File: config.mk
export PLATFORM = asap7
export DESIGN_NAME = ghost_sprite_engine
export DESIGN_NICKNAME = d
export VERILOG_FILES = /design/src/rtl/ghost_sprite_engine.sv
export SDC_FILE = /design/constraint.sdc
export NUM_CORES = 1
export LEC_CHECK = 0
export BUFFER_PORTS_ARGS = -buffer_cell BUFx2_ASAP7_75t_R
export CAP_MARGIN = 20
export CORE_UTILIZATION = 62
export CORNER = WC
export CTS_CLUSTER_DIAMETER = 25
export DETAILED_ROUTE_END_ITERATION = 8
export GPL_ROUTABILITY_DRIVEN = 0
export GPL_TIMING_DRIVEN = 0
export PLACE_DENSITY_LB_ADDON = 0.25
export SLEW_MARGIN = 20
export SYNTH_ARGS = -nofsm -noshare
export SYNTH_HDL_FRONTEND = slang
export SYNTH_SLANG_ARGS = --single-unit
File: constraint.sdc
# times in ps, capacitances in fF
create_clock -name Clk -period 1590 [get_ports Clk]
set_input_delay 318 -clock Clk [delete_from_list [all_inputs] [get_ports Clk]]
set_output_delay 318 -clock Clk [all_outputs]
set_load 2 [all_outputs]
File: src/rtl/ghost_sprite_engine.sv
// Multi-ghost engine: per-frame chase/scatter movement, sprite pixel hit, collision.
// Optional frightened mode enabled by defining GHOST_FRIGHTENED_EN.
module ghost_sprite_engine #(
    parameter int NUM_GHOSTS  = 4,
    parameter int SPRITE_SIZE = 16,
    parameter int COORD_W     = 10,
    parameter int SPEED       = 1,
    parameter int MODE_FRAMES = 420,
    parameter int SCREEN_W    = 640,
    parameter int SCREEN_H    = 480,
    parameter int HOME_X      = 288,
    parameter int HOME_Y      = 224
`ifdef GHOST_FRIGHTENED_EN
    ,
    parameter int FRIGHT_FRAMES = 300
`endif
) (
    input  logic                          Clk,
    input  logic                          reset_rtl_0,
    input  logic                          frame_tick,
    input  logic                          start,
    input  logic [COORD_W-1:0]            draw_x,
    input  logic [COORD_W-1:0]            draw_y,
    input  logic                          draw_valid,
    input  logic [COORD_W-1:0]            pacman_x,
    input  logic [COORD_W-1:0]            pacman_y,
`ifdef GHOST_FRIGHTENED_EN
    input  logic                          power_pellet,
    output logic                          ghost_eaten,
`endif
    output logic [NUM_GHOSTS*COORD_W-1:0] ghost_x,
    output logic [NUM_GHOSTS*COORD_W-1:0] ghost_y,
    output logic                          pix_hit,
    output logic [2:0]                    pix_id,
    output logic [3:0]                    pix_red,
    output logic [3:0]                    pix_green,
    output logic [3:0]                    pix_blue,
    output logic                          mode,
    output logic                          game_over,
    output logic [2:0]                    collision_id
);

    localparam int IW = (NUM_GHOSTS > 1) ? $clog2(NUM_GHOSTS) : 1;
    localparam int TW = (MODE_FRAMES > 1) ? $clog2(MODE_FRAMES) : 1;
    localparam int DW = COORD_W + 2;
    localparam int GW = NUM_GHOSTS * COORD_W;
    localparam logic [COORD_W-1:0] MAX_X = COORD_W'(SCREEN_W - SPRITE_SIZE);
    localparam logic [COORD_W-1:0] MAX_Y = COORD_W'(SCREEN_H - SPRITE_SIZE);

    function automatic logic [GW-1:0] home_xs();
        logic [GW-1:0] v;
        v = '0;
        for (int i = 0; i < NUM_GHOSTS; i++)
            v[i*COORD_W +: COORD_W] = COORD_W'(HOME_X + i * SPRITE_SIZE);
        return v;
    endfunction

    function automatic logic [GW-1:0] home_ys();
        logic [GW-1:0] v;
        v = '0;
        for (int i = 0; i < NUM_GHOSTS; i++)
            v[i*COORD_W +: COORD_W] = COORD_W'(HOME_Y);
        return v;
    endfunction

    localparam logic [GW-1:0] HOME_XV = home_xs();
    localparam logic [GW-1:0] HOME_YV = home_ys();

    function automatic logic [11:0] palette(input int i);
        logic [11:0] c;
        unique case (i % 4)
            0:       c = 12'hF00;
            1:       c = 12'hFBB;
            2:       c = 12'h0FF;
            default: c = 12'hFB4;
        endcase
        return c;
    endfunction

    function automatic logic [COORD_W-1:0] clampc(
        input logic signed [DW-1:0] v,
        input logic [COORD_W-1:0]   mx
    );
        if (v < 0)
            return '0;
        if (v > $signed({2'b00, mx}))
            return mx;
        return v[COORD_W-1:0];
    endfunction

    function automatic logic signed [DW-1:0] sabs(input logic signed [DW-1:0] v);
        return (v < 0) ? -v : v;
    endfunction

    typedef enum logic [2:0] {
        S_IDLE,
        S_RUN,
        S_UPDATE,
        S_CHECK,
        S_OVER
    } state_t;

    state_t                  state_q;
    logic [IW-1:0]           idx_q;
    logic                    tick_q;
    logic [TW-1:0]           timer_q;
    logic                    mode_q;
    logic [GW-1:0]           gx_q, gy_q;
    logic                    game_over_q;
    logic [2:0]              coll_q;
    logic                    hit_q;
    logic [2:0]              id_q;
    logic [11:0]             rgb_q;
    logic [NUM_GHOSTS-1:0]   fright_q;
`ifdef GHOST_FRIGHTENED_EN
    localparam int FW = $clog2(FRIGHT_FRAMES + 1);
    logic [FW-1:0]           fcnt_q;
    logic                    eaten_q;
`endif

    logic                    frame_edge;
    assign frame_edge = frame_tick & ~tick_q;

    // Movement of the ghost selected by idx_q.
    logic [COORD_W-1:0]      cur_gx, cur_gy, tx, ty;
    logic [COORD_W-1:0]      nx_d, ny_d;
    logic [1:0]              corner;
    logic                    flee;
    logic signed [DW-1:0]    dx, dy, adx, ady, stp, sgn_x, sgn_y;

    always_comb begin
        cur_gx = gx_q[idx_q*COORD_W +: COORD_W];
        cur_gy = gy_q[idx_q*COORD_W +: COORD_W];
        corner = 2'(idx_q);
        flee   = fright_q[idx_q];
        if (mode_q || flee) begin
            tx = pacman_x;
            ty = pacman_y;
        end else begin
            tx = corner[0] ? MAX_X : '0;
            ty = corner[1] ? MAX_Y : '0;
        end
        dx    = $signed({2'b00, tx}) - $signed({2'b00, cur_gx});
        dy    = $signed({2'b00, ty}) - $signed({2'b00, cur_gy});
        adx   = sabs(dx);
        ady   = sabs(dy);
        sgn_x = ((dx > 0) ^ flee) ? DW'(1) : -DW'(1);
        sgn_y = ((dy > 0) ^ flee) ? DW'(1) : -DW'(1);
        nx_d  = cur_gx;
        ny_d  = cur_gy;
        stp   = '0;
        if (adx >= ady && adx != 0) begin
            stp  = (adx < DW'(SPEED)) ? adx : DW'(SPEED);
            nx_d = clampc($signed({2'b00, cur_gx}) + sgn_x * stp, MAX_X);
        end else if (ady != 0) begin
            stp  = (ady < DW'(SPEED)) ? ady : DW'(SPEED);
            ny_d = clampc($signed({2'b00, cur_gy}) + sgn_y * stp, MAX_Y);
        end
    end

    // Pacman overlap per ghost, lowest index reported.
    logic [NUM_GHOSTS-1:0]   ovl, danger, eat;
    logic [2:0]              danger_id;
    logic signed [DW-1:0]    ox, oy;

    always_comb begin
        ovl = '0;
        ox  = '0;
        oy  = '0;
        for (int i = 0; i < NUM_GHOSTS; i++) begin
            ox = $signed({2'b00, gx_q[i*COORD_W +: COORD_W]})
               - $signed({2'b00, pacman_x});
            oy = $signed({2'b00, gy_q[i*COORD_W +: COORD_W]})
               - $signed({2'b00, pacman_y});
            ovl[i] = (sabs(ox) < DW'(SPRITE_SIZE))
                   && (sabs(oy) < DW'(SPRITE_SIZE));
        end
        danger    = ovl & ~fright_q;
        eat       = ovl & fright_q;
        danger_id = '0;
        for (int i = NUM_GHOSTS - 1; i >= 0; i--)
            if (danger[i])
                danger_id = 3'(i);
    end

    // Sprite hit for the current pixel; the descending loop lets index 0 win.
    logic                    hit_d;
    logic [2:0]              id_d;
    logic [11:0]             rgb_d;
    logic [COORD_W:0]        px, py, lx, ly;

    always_comb begin
        hit_d = 1'b0;
        id_d  = '0;
        rgb_d = '0;
        px    = {1'b0, draw_x};
        py    = {1'b0, draw_y};
        lx    = '0;
        ly    = '0;
        for (int i = NUM_GHOSTS - 1; i >= 0; i--) begin
            lx = {1'b0, gx_q[i*COORD_W +: COORD_W]};
            ly = {1'b0, gy_q[i*COORD_W +: COORD_W]};
            if (draw_valid
                && px >= lx && px < lx + (COORD_W+1)'(SPRITE_SIZE)
                && py >= ly && py < ly + (COORD_W+1)'(SPRITE_SIZE)) begin
                hit_d = 1'b1;
                id_d  = 3'(i);
                rgb_d = fright_q[i] ? 12'h00F : palette(i);
            end
        end
    end

    always_ff @(posedge Clk or negedge reset_rtl_0) begin
        if (!reset_rtl_0) begin
            state_q     <= S_IDLE;
            idx_q       <= '0;
            tick_q      <= 1'b0;
            timer_q     <= '0;
            mode_q      <= 1'b0;
            gx_q        <= HOME_XV;
            gy_q        <= HOME_YV;
            game_over_q <= 1'b0;
            coll_q      <= '0;
            hit_q       <= 1'b0;
            id_q        <= '0;
            rgb_q       <= '0;
            fright_q    <= '0;
`ifdef GHOST_FRIGHTENED_EN
            fcnt_q      <= '0;
            eaten_q     <= 1'b0;
`endif
        end else begin
            tick_q <= frame_tick;
            hit_q  <= hit_d;
            id_q   <= id_d;
            rgb_q  <= rgb_d;
`ifdef GHOST_FRIGHTENED_EN
            eaten_q <= 1'b0;
`endif
            unique case (state_q)
                S_IDLE: begin
                    if (start) begin
                        state_q <= S_RUN;
                        mode_q  <= 1'b0;
                        timer_q <= '0;
                    end
                end
                S_RUN: begin
                    if (frame_edge) begin
                        state_q <= S_UPDATE;
                        idx_q   <= '0;
`ifdef GHOST_FRIGHTENED_EN
                        if (fcnt_q != '0) begin
                            fcnt_q <= fcnt_q - 1'b1;
                            if (fcnt_q == FW'(1))
                                fright_q <= '0;
                        end else
`endif
                        if (timer_q == TW'(MODE_FRAMES - 1)) begin
                            timer_q <= '0;
                            mode_q  <= ~mode_q;
                        end else begin
                            timer_q <= timer_q + 1'b1;
                        end
                    end
`ifdef GHOST_FRIGHTENED_EN
                    if (power_pellet) begin
                        fcnt_q   <= FW'(FRIGHT_FRAMES);
                        fright_q <= '1;
                    end
`endif
                end
                S_UPDATE: begin
                    gx_q[idx_q*COORD_W +: COORD_W] <= nx_d;
                    gy_q[idx_q*COORD_W +: COORD_W] <= ny_d;
                    if (idx_q == IW'(NUM_GHOSTS - 1))
                        state_q <= S_CHECK;
                    else
                        idx_q <= idx_q + 1'b1;
                end
                S_CHECK: begin
                    if (|danger) begin
                        state_q     <= S_OVER;
                        game_over_q <= 1'b1;
                        coll_q      <= danger_id;
                    end else begin
                        state_q <= S_RUN;
`ifdef GHOST_FRIGHTENED_EN
                        for (int i = 0; i < NUM_GHOSTS; i++) begin
                            if (eat[i]) begin
                                gx_q[i*COORD_W +: COORD_W] <= HOME_XV[i*COORD_W +: COORD_W];
                                gy_q[i*COORD_W +: COORD_W] <= HOME_YV[i*COORD_W +: COORD_W];
                                fright_q[i] <= 1'b0;
                            end
                        end
                        eaten_q <= |eat;
`endif
                    end
                end
                S_OVER: begin
                    if (start) begin
                        state_q     <= S_RUN;
                        gx_q        <= HOME_XV;
                        gy_q        <= HOME_YV;
                        game_over_q <= 1'b0;
                        mode_q      <= 1'b0;
                        timer_q     <= '0;
                        fright_q    <= '0;
`ifdef GHOST_FRIGHTENED_EN
                        fcnt_q      <= '0;
`endif
                    end
                end
                default: state_q <= S_IDLE;
            endcase
        end
    end

`ifdef GHOST_FRIGHTENED_EN
    assign ghost_eaten = eaten_q;
`else
    logic unused_eat;
    assign unused_eat = |eat;
`endif

    assign ghost_x      = gx_q;
    assign ghost_y      = gy_q;
    assign pix_hit      = hit_q;
    assign pix_id       = id_q;
    assign pix_red      = rgb_q[11:8];
    assign pix_green    = rgb_q[7:4];
    assign pix_blue     = rgb_q[3:0];
    assign mode         = mode_q;
    assign game_over    = game_over_q;
    assign collision_id = coll_q;

endmodule

==> results.rst, run 1 <==
.. list-table::
   :header-rows: 1

   * - Metric
     - Value
   * - Ratio of routed vias to standard cells
     - about 8.7
   * - Final Critical Period
     - 1560 ps
   * - Combined area of the multi-input logic cells
     - 165.8 sq um
   * - Library cell contributing the largest single delay on the critical path
     - DFFASRHQNx1
   * - Vert. Die Dim
     - 21.06 um
   * - Crit path buffers/inverters
     - 9
   * - Starting density of the core
     - 62.67%
   * - Nature of the critical path startpoint
     - register
   * - WP data arrival
     - 1664 ps
   * - FILL cells
     - 1933
   * - Count of antenna-violating nets left after detailed routing
     - 0
   * - Hold Crit Endpoint
     - timer_q[3]
   * - RR Startpoint
     - corner[1]
   * - Leftover overflow at the end of global routing
     - 0
   * - Most common library cell in the layout ignoring fill and taps
     - BUFx2
   * - Worst hold slack
     - 89.07 ps
   * - Required @ worst endpoint
     - 1694 ps
   * - Port Buffer Count
     - approximately 130
   * - Final #Nets
     - ~2200
   * - Boundary Pins
     - about 150
   * - Post-synthesis sequential area ratio
     - 17.85%
   * - Row Count
     - 70
   * - DRC viols
     - 0
   * - Core Footprint
     - 359.3 sq um
   * - Average cell area after synthesis
     - ~0.12 sq um
   * - Crit path kind
     - register to register
   * - Crit-path leading delay family
     - compound AO/OA/AOI/OAI gates
   * - Ys flop type
     - DFFASRHQNx1
   * - Worst hold stages
     - 1
   * - Number of warnings printed during yosys synthesis
     - 1
   * - Level count of the clock H-tree
     - 3
   * - Floorplan die area
     - 443.3 sq um
   * - Destination of the worst register-to-register timing path
     - ghost_y[32]
   * - Vias post-DR
     - 19340
   * - Number of buffers created by CTS
     - 9
   * - Final Slew Violations
     - 0
   * - Synth-to-Final Area Change
     - 9.650%
   * - Footprint of the flip-flops and latches
     - 40.18 sq um
   * - Number of antenna repair diodes
     - 0
   * - Worst setup slack for register-to-register paths
     - 30 ps
   * - Synth Cell Area
     - approximately 230 sq um
   * - Endpoint type of the worst setup path
     - register
   * - CTS Root Cell
     - BUFx4
   * - Clock skew
     - 9.228 ps
   * - Unrepaired setup endpoints after global routing
     - false
   * - Worst slew slack as a fraction of its limit
     - 24.88%
   * - Final number of setup-violating endpoints
     - 0
   * - Slew at the pin closest to its max-slew limit
     - ~240 ps
   * - Total non-filler cell area in the finished layout
     - 246.9 sq um
   * - Clock latency of the later-clocked register in the worst-skew pair
     - approximately 110 ps
   * - Cell count after synthesis
     - 1827
   * - Number of unique standard cell types used by synthesis
     - 46
   * - Sink count of the clock tree
     - between 100 and 150
   * - Clock transition time at the flip-flop clock pins of the worst setup and hold paths
     - 47 ps
   * - Total negative setup slack
     - 0 ps
   * - Wire length of the first global-routing pass
     - 9239 um
   * - Maximum clock path buffer count
     - 2
   * - Utilization after layout
     - between 60 and 70%
   * - Maximum operating frequency
     - 641.1 MHz
   * - Final period utilization
     - 98.11%
   * - TritonCTS clock tree
     - done
   * - Hold WC Path Type
     - register to register
   * - Most used cells in the layout excluding fill and tap cells
     - 264 x BUFx2, 164 x INVx1, 164 x MAJx2
   * - Drt initial violations
     - 542
   * - Final wirelength
     - roughly 6300 um
   * - Largest net degree at the start of global routing
     - 42
   * - Layout cell share with drive strength beyond 1
     - 48.28%
   * - Critical-path maximum fanout
     - 19
   * - Count of state elements after synthesis
     - 106
   * - Overall track demand over capacity in global routing
     - 16.97%
   * - Worst path max stage delay
     - between 90 and 100 ps
   * - Crit-path most repeated cell
     - INVx1
   * - HPWL after detailed placement
     - 5122 um
   * - Via count of the first global-routing pass
     - around 17000
   * - Proportion of synthesized flip-flops having asynchronous set or reset
     - 100.0%
   * - Drt wl/cell
     - 2.841 um
   * - Launch point of the worst hold path
     - timer_q[3]
   * - Instance area at placement
     - 244.3 sq um
   * - Die width
     - around 21 um
   * - Number of max-capacitance violations reported
     - 0
   * - Length in cells of the worst reg-to-reg path
     - 31
   * - Run status
     - finished clean
   * - Hold Violations, Final
     - 0
   * - Drt first pass iters
     - 4
state kept, by name, indices dropped and copies added (netlist names):
| register | flops |
|---|---|
| ghost_x | 40 |
| ghost_y | 40 |
| timer_q | 9 |
| rgb_q | 5 |
| state_q | 3 |
| collision_id | 2 |
| corner | 2 |
| game_over | 1 |
| mode | 1 |
| pix_hit | 1 |
| pix_id | 1 |
| tick_q | 1 |
worst max path at each step:
stage	startpoint	endpoint	slack (ps)	cells past startpoint
final	corner[1]	ghost_y[32]	30	31
after global routing	corner[1]	ghost_y[32]	3	31
after CTS	corner[1]	ghost_y[32]	0.7	31
after detailed placement	pacman_x[0]	ghost_x[35]	-77	26
after global placement	pacman_x[0]	ghost_x[35]	-66	26
after floorplan	pacman_x[1]	ghost_x[35]	47	25
metrics by stage:
step / setup slack [ps] / instances
after floorplan: 47.05 / 1933
after global placement: -66.20 / 2205
after detailed placement: -76.57 / 2207
after CTS: 0.7380 / 2223
after global routing: 2.932 / 2228
final: 30.09 / 2228
logic make-up (layout without fill, tap and decap cells):
family / Yosys count / count (layout) / synth area share, %
compound gates: 485 / 485 / 26.33
xor+xnor: 173 / 173 / 12.36
fa+ha+maj: 196 / 196 / 12.46
buf+inv: 318 / 473 / 8.562
flops: 106 / 106 / 17.85
other cells: 2 / 108 / 0.03886
simple gates: 547 / 547 / 22.39
final cells by class:
| cell class | count | share of cell area, % |
|---|---|---|
| multi-input cells | 1401 | 67.15 |
| flip-flops and latches | 106 | 16.28 |
| plain buffers | 149 | 4.802 |
| repair buffers | 140 | 4.412 |
| inverters | 168 | 3.012 |
| tie cells | 108 | 1.914 |
| well taps | 140 | 1.654 |
| clock buffers | 10 | 0.4548 |
| clock inverters | 6 | 0.3248 |
synthesized netlist by cell type, drive strengths merged, types with 3 or more instances:
library cell / count / area share [%]
OAI22: 24 / 1.6
XOR2: 38 / 2.7
OAI21: 38 / 2.0
AND3: 66 / 2.6
AO22: 15 / 0.87
AOI22: 20 / 1.3
AO221: 26 / 1.7
NOR2: 47 / 1.8
OR3: 64 / 2.5
AND2: 116 / 4.5
INV: 168 / 3.3
OA211: 68 / 3.5
AO211: 15 / 1.6
OA22: 17 / 1.1
OA33: 4 / 0.26
AO222: 4 / 0.31
OA31: 4 / 0.39
OR2: 56 / 2.2
NAND3: 13 / 0.93
FA: 32 / 2.9
OR4: 19 / 0.86
AO32: 26 / 1.3
NAND2: 114 / 4.4
AOI221: 6 / 0.54
AND4: 27 / 1.2
OA222: 3 / 0.23
XNOR2: 135 / 9.7
OA21: 79 / 3.6
AOI211: 12 / 0.93
NOR3: 5 / 0.36
MAJ: 164 / 9.6
BUF: 150 / 5.3
AO21: 100 / 3.9
AND5: 6 / 0.31
DFFASRHQN: 106 / 18
OR5: 14 / 0.73
AOI21: 23 / 1.2
timing repair:
item | CTS | global route
hold buffers | 0 | 0
setup buffers | 1 | 5
resized for setup | 0 | 6
setup endpoints to repair | 15 | 30
pin swaps | 2 | 1
metal layers:
| metal | vias up | track usage [%] | wire length (um) |
|---|---|---|---|
| M1 | 6766 | - | - |
| M2 | 10500 | 37.58 | 1858 |
| M3 | 1821 | 34.99 | 3112 |
| M4 | 242 | 5.535 | 1092 |
| M5 | 8 | 4.515 | 255 |
| M6 | 4 | 0.01438 | 3 |
| M7 | - | 0.1673 | 7 |
worst reg2reg max path: cells and delay by family, from the launching register on:
family,cells,stage delay [ps]
xor gates and xnor gates,2,114
DFF,1,93
AOI/OAI and AO/OA,11,543
adders and majority gates,2,79
and+or+nand+nor,7,377
buffers and inverters,9,354
Power of run 1 is left out: the tool's default activity adds up to more than one toggle a clock period on the data nets, which glitch-free logic cannot reach.
==> run 2, diff against run 1 <==
- BUFFER_PORTS_ARGS: -buffer_cell BUFx2_ASAP7_75t_R -> default
- CORE_UTILIZATION: 62 -> 65
- DONT_BUFFER_PORTS: default -> 1
- PLACE_DENSITY: default -> 0.83
- PLACE_DENSITY_LB_ADDON: 0.25 -> default
==> results.rst, run 2 (synthesized netlist as in run 1, its figures left out) <==
.. list-table::
   :header-rows: 1

   * - Metric
     - Value
   * - Layout cell share with drive strength beyond 1
     - 44.68%
   * - Number of buffers created by CTS
     - 9
   * - Worst hold slack
     - between 90 and 100 ps
   * - Total non-filler cell area in the finished layout
     - between 200 and 250 sq um
   * - WP data arrival
     - 1636 ps
   * - Run status
     - finished clean
   * - HPWL after detailed placement
     - 5016 um
   * - Core Footprint
     - 341.1 sq um
   * - Vert. Die Dim
     - 20.61 um
   * - Endpoint type of the worst setup path
     - register
   * - DRT M2 WL
     - 1790 um
   * - Crit-path leading delay family
     - compound AO/OA/AOI/OAI gates
   * - Leftover overflow at the end of global routing
     - 0
   * - Drt initial violations
     - 523
   * - Clock skew
     - approximately 11 ps
   * - Crit path buffers/inverters
     - 8
   * - Drt first pass iters
     - 6
   * - Hold WC Path Type
     - register to register
   * - Wire length of the first global-routing pass
     - 9136 um
   * - Library cell contributing the largest single delay on the critical path
     - DFFASRHQNx1
   * - Final period utilization
     - 98.27%
   * - Cts-stage hold buffer count
     - 0
   * - Level count of the clock H-tree
     - 3
   * - Die width
     - 20.61 um
   * - Slew at the pin closest to its max-slew limit
     - 211.3 ps
   * - Boundary Pins
     - 146
   * - Nature of the critical path startpoint
     - register
   * - Setup ws final
     - 27.50 ps
   * - Starting density of the core
     - 66.01%
   * - Port Buffer Count
     - 0
   * - DRC viols
     - 0
   * - Hold Violations, Final
     - 0
   * - Final number of setup-violating endpoints
     - 0
   * - Most used cells in the layout excluding fill and tap cells
     - 165 x INVx1, 164 x MAJx2, 133 x BUFx2
   * - Vias post-DR
     - 18930
   * - Instance area at placement
     - approximately 230 sq um
   * - Maximum operating frequency
     - between 600 and 700 MHz
   * - Via count of the first global-routing pass
     - 16000
   * - Crit-path most repeated cell
     - INVx1
   * - Floorplan die area
     - 424.8 sq um
   * - Row Count
     - 68
   * - Uppermost signal routing layer after detailed routing
     - M6
   * - Sink count of the clock tree
     - 106
   * - Clock latency of the later-clocked register in the worst-skew pair
     - 109 ps
   * - Synth-to-Final Area Change
     - 4.870%
   * - Largest net degree at the start of global routing
     - 107
   * - CTS Root Cell
     - BUFx4
   * - Count of antenna-violating nets left after detailed routing
     - 0
   * - Final wirelength
     - between 6000 and 7000 um
   * - Critical-path maximum fanout
     - 10
   * - Unrepaired setup endpoints after global routing
     - false
   * - Placement Setup Slack
     - -58.01 ps
   * - M4 wire length
     - around 1000 um
   * - Number of antenna repair diodes
     - 0
   * - Final Slew Violations
     - 0
   * - Worst setup slack for register-to-register paths
     - 28 ps
   * - Most common library cell in the layout ignoring fill and taps
     - INVx1
   * - Final Critical Period
     - 1562 ps
   * - Drt wl/cell
     - 2.965 um
   * - Worst slew slack as a fraction of its limit
     - between 30% and 40%
   * - Final #Nets
     - 2026
   * - Ratio of routed vias to standard cells
     - 9.057
   * - Overall track demand over capacity in global routing
     - 17.20%
   * - Clock transition time at the flip-flop clock pins of the worst setup and hold paths
     - 45 ps
   * - Crit path kind
     - register to register
   * - Worst path max stage delay
     - 90 ps
   * - TritonCTS clock tree
     - done
   * - FILL cells
     - ~1800
   * - Sum of M3 wire segment lengths after detailed routing
     - between 3000 and 4000 um
   * - Number of max-capacitance violations reported
     - 0
   * - Maximum clock path buffer count
     - 2
   * - Required @ worst endpoint
     - 1663 ps
[run 2: cell types whose count changed in the layout (fill, tap and decap cells not counted), moves of 2 or more]
cell and delta:
BUFx2 -131, BUFx3 +2, BUFx8 +2, INVx6 +2
[run 2: timing repair]
action                                  4_1_cts  5_1_grt
pin swaps                                     1        1
setup buffers                                 1        3
gates cloned                                  0        0
gates resized for setup                       0        4
endpoints found under the hold margin         0        0
endpoints found under the setup margin        9       15
[run 2: worst paths after layout]
path | depth (start not counted) | startpoint | end
min | 1 | timer_q[3] | timer_q[3]
max in group asynchronous | 0 | reset_rtl_0 | ghost_x[34]
max | 30 | corner[1] | ghost_y[34]
min reg2reg | 1 | timer_q[3] | timer_q[3]
min in group asynchronous | 0 | reset_rtl_0 | ghost_y[25]
max reg2reg | 30 | corner[1] | ghost_y[34]
[run 2: layout make-up]
class	instances	area, sq um	area share [%]
Multi-Input combinational cell	1401	165.8	70.21
Sequential cell	106	40.18	17.02
Buffer	149	11.82	5.008
Inverter	168	7.421	3.143
Tie cell	108	4.724	2.001
Tap cell	136	3.966	1.680
Clock buffer	12	1.341	0.5681
Timing Repair Buffer	6	0.4520	0.1914
Clock inverter	4	0.4228	0.1791
[run 2: through the flow]
step / setup TNS (ps) / std cells / utilization, %
2_1_floorplan: 0 / 1933 / -
3_3_place_gp: -797.5 / 2069 / 68.53
3_5_place_dp: -929.2 / 2069 / 68.53
4_1_cts: 0 / 2085 / 69.05
5_1_grt: 0 / 2090 / 69.22
6_report: 0 / 2090 / 69.22
[run 2: metal layers]
| layer | up-vias | track usage [%] |
|---|---|---|
| M1 | 6499 | - |
| M2 | 10280 | 37.54 |
| M3 | 1875 | 36.71 |
| M4 | 262 | 5.473 |
| M5 | 12 | 3.634 |
| M6 | 0 | 0 |
| M7 | - | 0 |
[run 2: worst reg2reg max path, delay by kind of cell, from the launching register on]
family | cells | stage delay, ps
flip-flops | 1 | 90
AO/OA/AOI/OAI | 11 | 515
adder cells (fa/ha/maj) | 2 | 85
buffers and inverters | 8 | 358
XOR/XNOR | 2 | 113
AND/OR/NAND/NOR | 7 | 370
Power of run 2 is left out for the same reason.
==> run 3, diff against run 2 <==
- CELL_PAD_IN_SITES_DETAIL_PLACEMENT: default -> 1
- CELL_PAD_IN_SITES_GLOBAL_PLACEMENT: default -> 2
- CORE_UTILIZATION: 65 -> 43
==> results.rst, run 3 (synthesized netlist as in run 1, its figures left out) <==
.. list-table::
   :header-rows: 1

   * - Metric
     - Value
   * - Critical-path maximum fanout
     - 10
   * - Die width
     - 24.88 um
   * - HPWL after detailed placement
     - 6001 um
   * - Worst setup slack for register-to-register paths
     - 39 ps
   * - Endpoint type of the worst setup path
     - register
   * - Floorplan die area
     - 619.1 sq um
   * - Number of buffers created by CTS
     - 9
   * - Final Slew Violations
     - 0
   * - Final Critical Period
     - between 1500 and 2000 ps
   * - Number of max-capacitance violations reported
     - 0
   * - Level count of the clock H-tree
     - 3
   * - Count of antenna-violating nets left after detailed routing
     - 0
   * - DRC viols
     - 0
   * - Slew at the pin closest to its max-slew limit
     - around 240 ps
   * - Port Buffer Count
     - 0
   * - DRT M2 WL
     - 2620 um
   * - Vert. Die Dim
     - 24.88 um
   * - Core Footprint
     - approximately 520 sq um
   * - Number of antenna repair diodes
     - 0
   * - Crit path kind
     - input pin to register
   * - Overall track demand over capacity in global routing
     - 14.14%
   * - Maximum clock path buffer count
     - 2
   * - Clock skew
     - 6.571 ps
   * - Starting density of the core
     - 43.46%
   * - Number of cells in the finished layout apart from fillers
     - between 2000 and 2500
   * - Required @ worst endpoint
     - 1639 ps
   * - Largest net degree at the start of global routing
     - 107
   * - Boundary Pins
     - 146
   * - Utilization after layout
     - 45.90%
   * - Vias post-DR
     - 18730
   * - Unrepaired setup endpoints after global routing
     - false
   * - Total negative setup slack
     - 0 ps
   * - Clock transition time at the flip-flop clock pins of the worst setup and hold paths
     - ~30 ps
   * - Maximum operating frequency
     - 641.7 MHz
   * - Drt first pass iters
     - 4
   * - Via count of the first global-routing pass
     - 16550
   * - Row Count
     - 84
   * - Worst hold slack
     - around 100 ps
   * - TritonCTS clock tree
     - done
   * - Worst slew slack as a fraction of its limit
     - 23.71%
   * - Run status
     - finished clean
   * - Hold WC Path Type
     - register to register
   * - Leftover overflow at the end of global routing
     - 0
   * - Hold Violations, Final
     - 0
   * - Final period utilization
     - a little over nine tenths
   * - Sum of M3 wire segment lengths after detailed routing
     - 3717 um
   * - Launching element of the worst setup path
     - pacman_x[0]
   * - M4 wire length
     - 870 um
   * - Sink count of the clock tree
     - approximately 110
   * - Most common library cell in the layout ignoring fill and taps
     - MAJx2
   * - Ratio of routed vias to standard cells
     - approximately 9
   * - CTS Root Cell
     - BUFx8
   * - Count of placed standard cells including taps
     - 2101
   * - Drt initial violations
     - 437
   * - Cts-stage hold buffer count
     - 0
   * - Layout cell share with drive strength beyond 1
     - 44.96%
   * - RR Startpoint
     - corner[1]
   * - Launch point of the worst hold path
     - timer_q[3]
   * - WP data arrival
     - 1607 ps
   * - Wire length of the first global-routing pass
     - 10490 um
   * - Clock latency of the later-clocked register in the worst-skew pair
     - 87 ps
   * - Final #Nets
     - 2028
   * - Nature of the critical path startpoint
     - input pin
   * - Synth-to-Final Area Change
     - 5.615%
   * - Drt wl/cell
     - 3.494 um
   * - Final wirelength
     - 7417 um
   * - Most used cells in the layout excluding fill and tap cells
     - 164 x MAJx2, 162 x INVx1, 138 x BUFx2
   * - Final number of setup-violating endpoints
     - 0
## run 3: cell types whose count changed in the layout (fill, tap and decap cells not counted), sizes merged
cell	before	now
BUF	167	169
INV	172	171
## run 3: worst paths after layout
path / depth (start not counted) / endpoint
worst max-delay path: 26 / ghost_x[33]
worst min-delay path: 1 / timer_q[3]
worst max register to register: 29 / ghost_x[33]
worst min register to register: 1 / timer_q[3]
max in group asynchronous: 0 / ghost_x[14]
min in group asynchronous: 0 / collision_id[0]
## run 3: metrics by stage
stage | worst slack, ps | area (sq um)
floorplan | 47.05 | 229.8
global placement | -69.40 | 234.7
detailed placement | -77.31 | 234.7
CTS | 9.238 | 237.1
global route | 3.810 | 237.8
finish | 31.54 | 237.8
## run 3: layout make-up
type | count | area (sq um)
fillers | 3480 | 280.3
multi-input cells | 1401 | 165.8
flip-flops and latches | 106 | 40.18
plain buffers | 148 | 11.80
inverters | 168 | 7.480
well taps | 168 | 4.899
tie cells | 108 | 4.724
clock buffers | 12 | 1.895
repair buffers | 9 | 0.6561
clock inverters | 3 | 0.3062
## run 3: repair_timing
action	4_1_cts	5_1_grt
setup buffers	2	7
endpoints found under the setup margin	23	27
endpoints found under the hold margin	0	0
gates resized for setup	6	5
pin swaps	2	2
## run 3: critical path, cell delays in order
cell and delay (ps):
BUFx2 47, AND2x2 45, AO21x1 40, FAx1 42, INVx1 32, AND3x1 36, OR4x1 65, AO222x2 73
AO221x1 59, AO21x1 52, OR5x1 100, OR3x1 71, NAND3x1 45, NOR2x1 37, AO21x1 39, AO32x1 52
OA21x2 41, AO221x1 50, FAx1 38, XNOR2x2 71, XNOR2x2 59, OAI21x1 37, BUFx2 51, NAND2x1 15
AO21x1 53, OAI22x1 31
## run 3: routing by layer
layer | GRT usage, % | part of all wire (%) | vias to the layer above
M7 | 0 | 0 | -
M6 | 0 | 0 | 0
M5 | 2.651 | 2.8 | 0
M4 | 4.599 | 12 | 147
M3 | 30.21 | 50 | 1254
M2 | 30.97 | 35 | 10830
M1 | - | - | 6503
Power of run 3 is left out for the same reason.
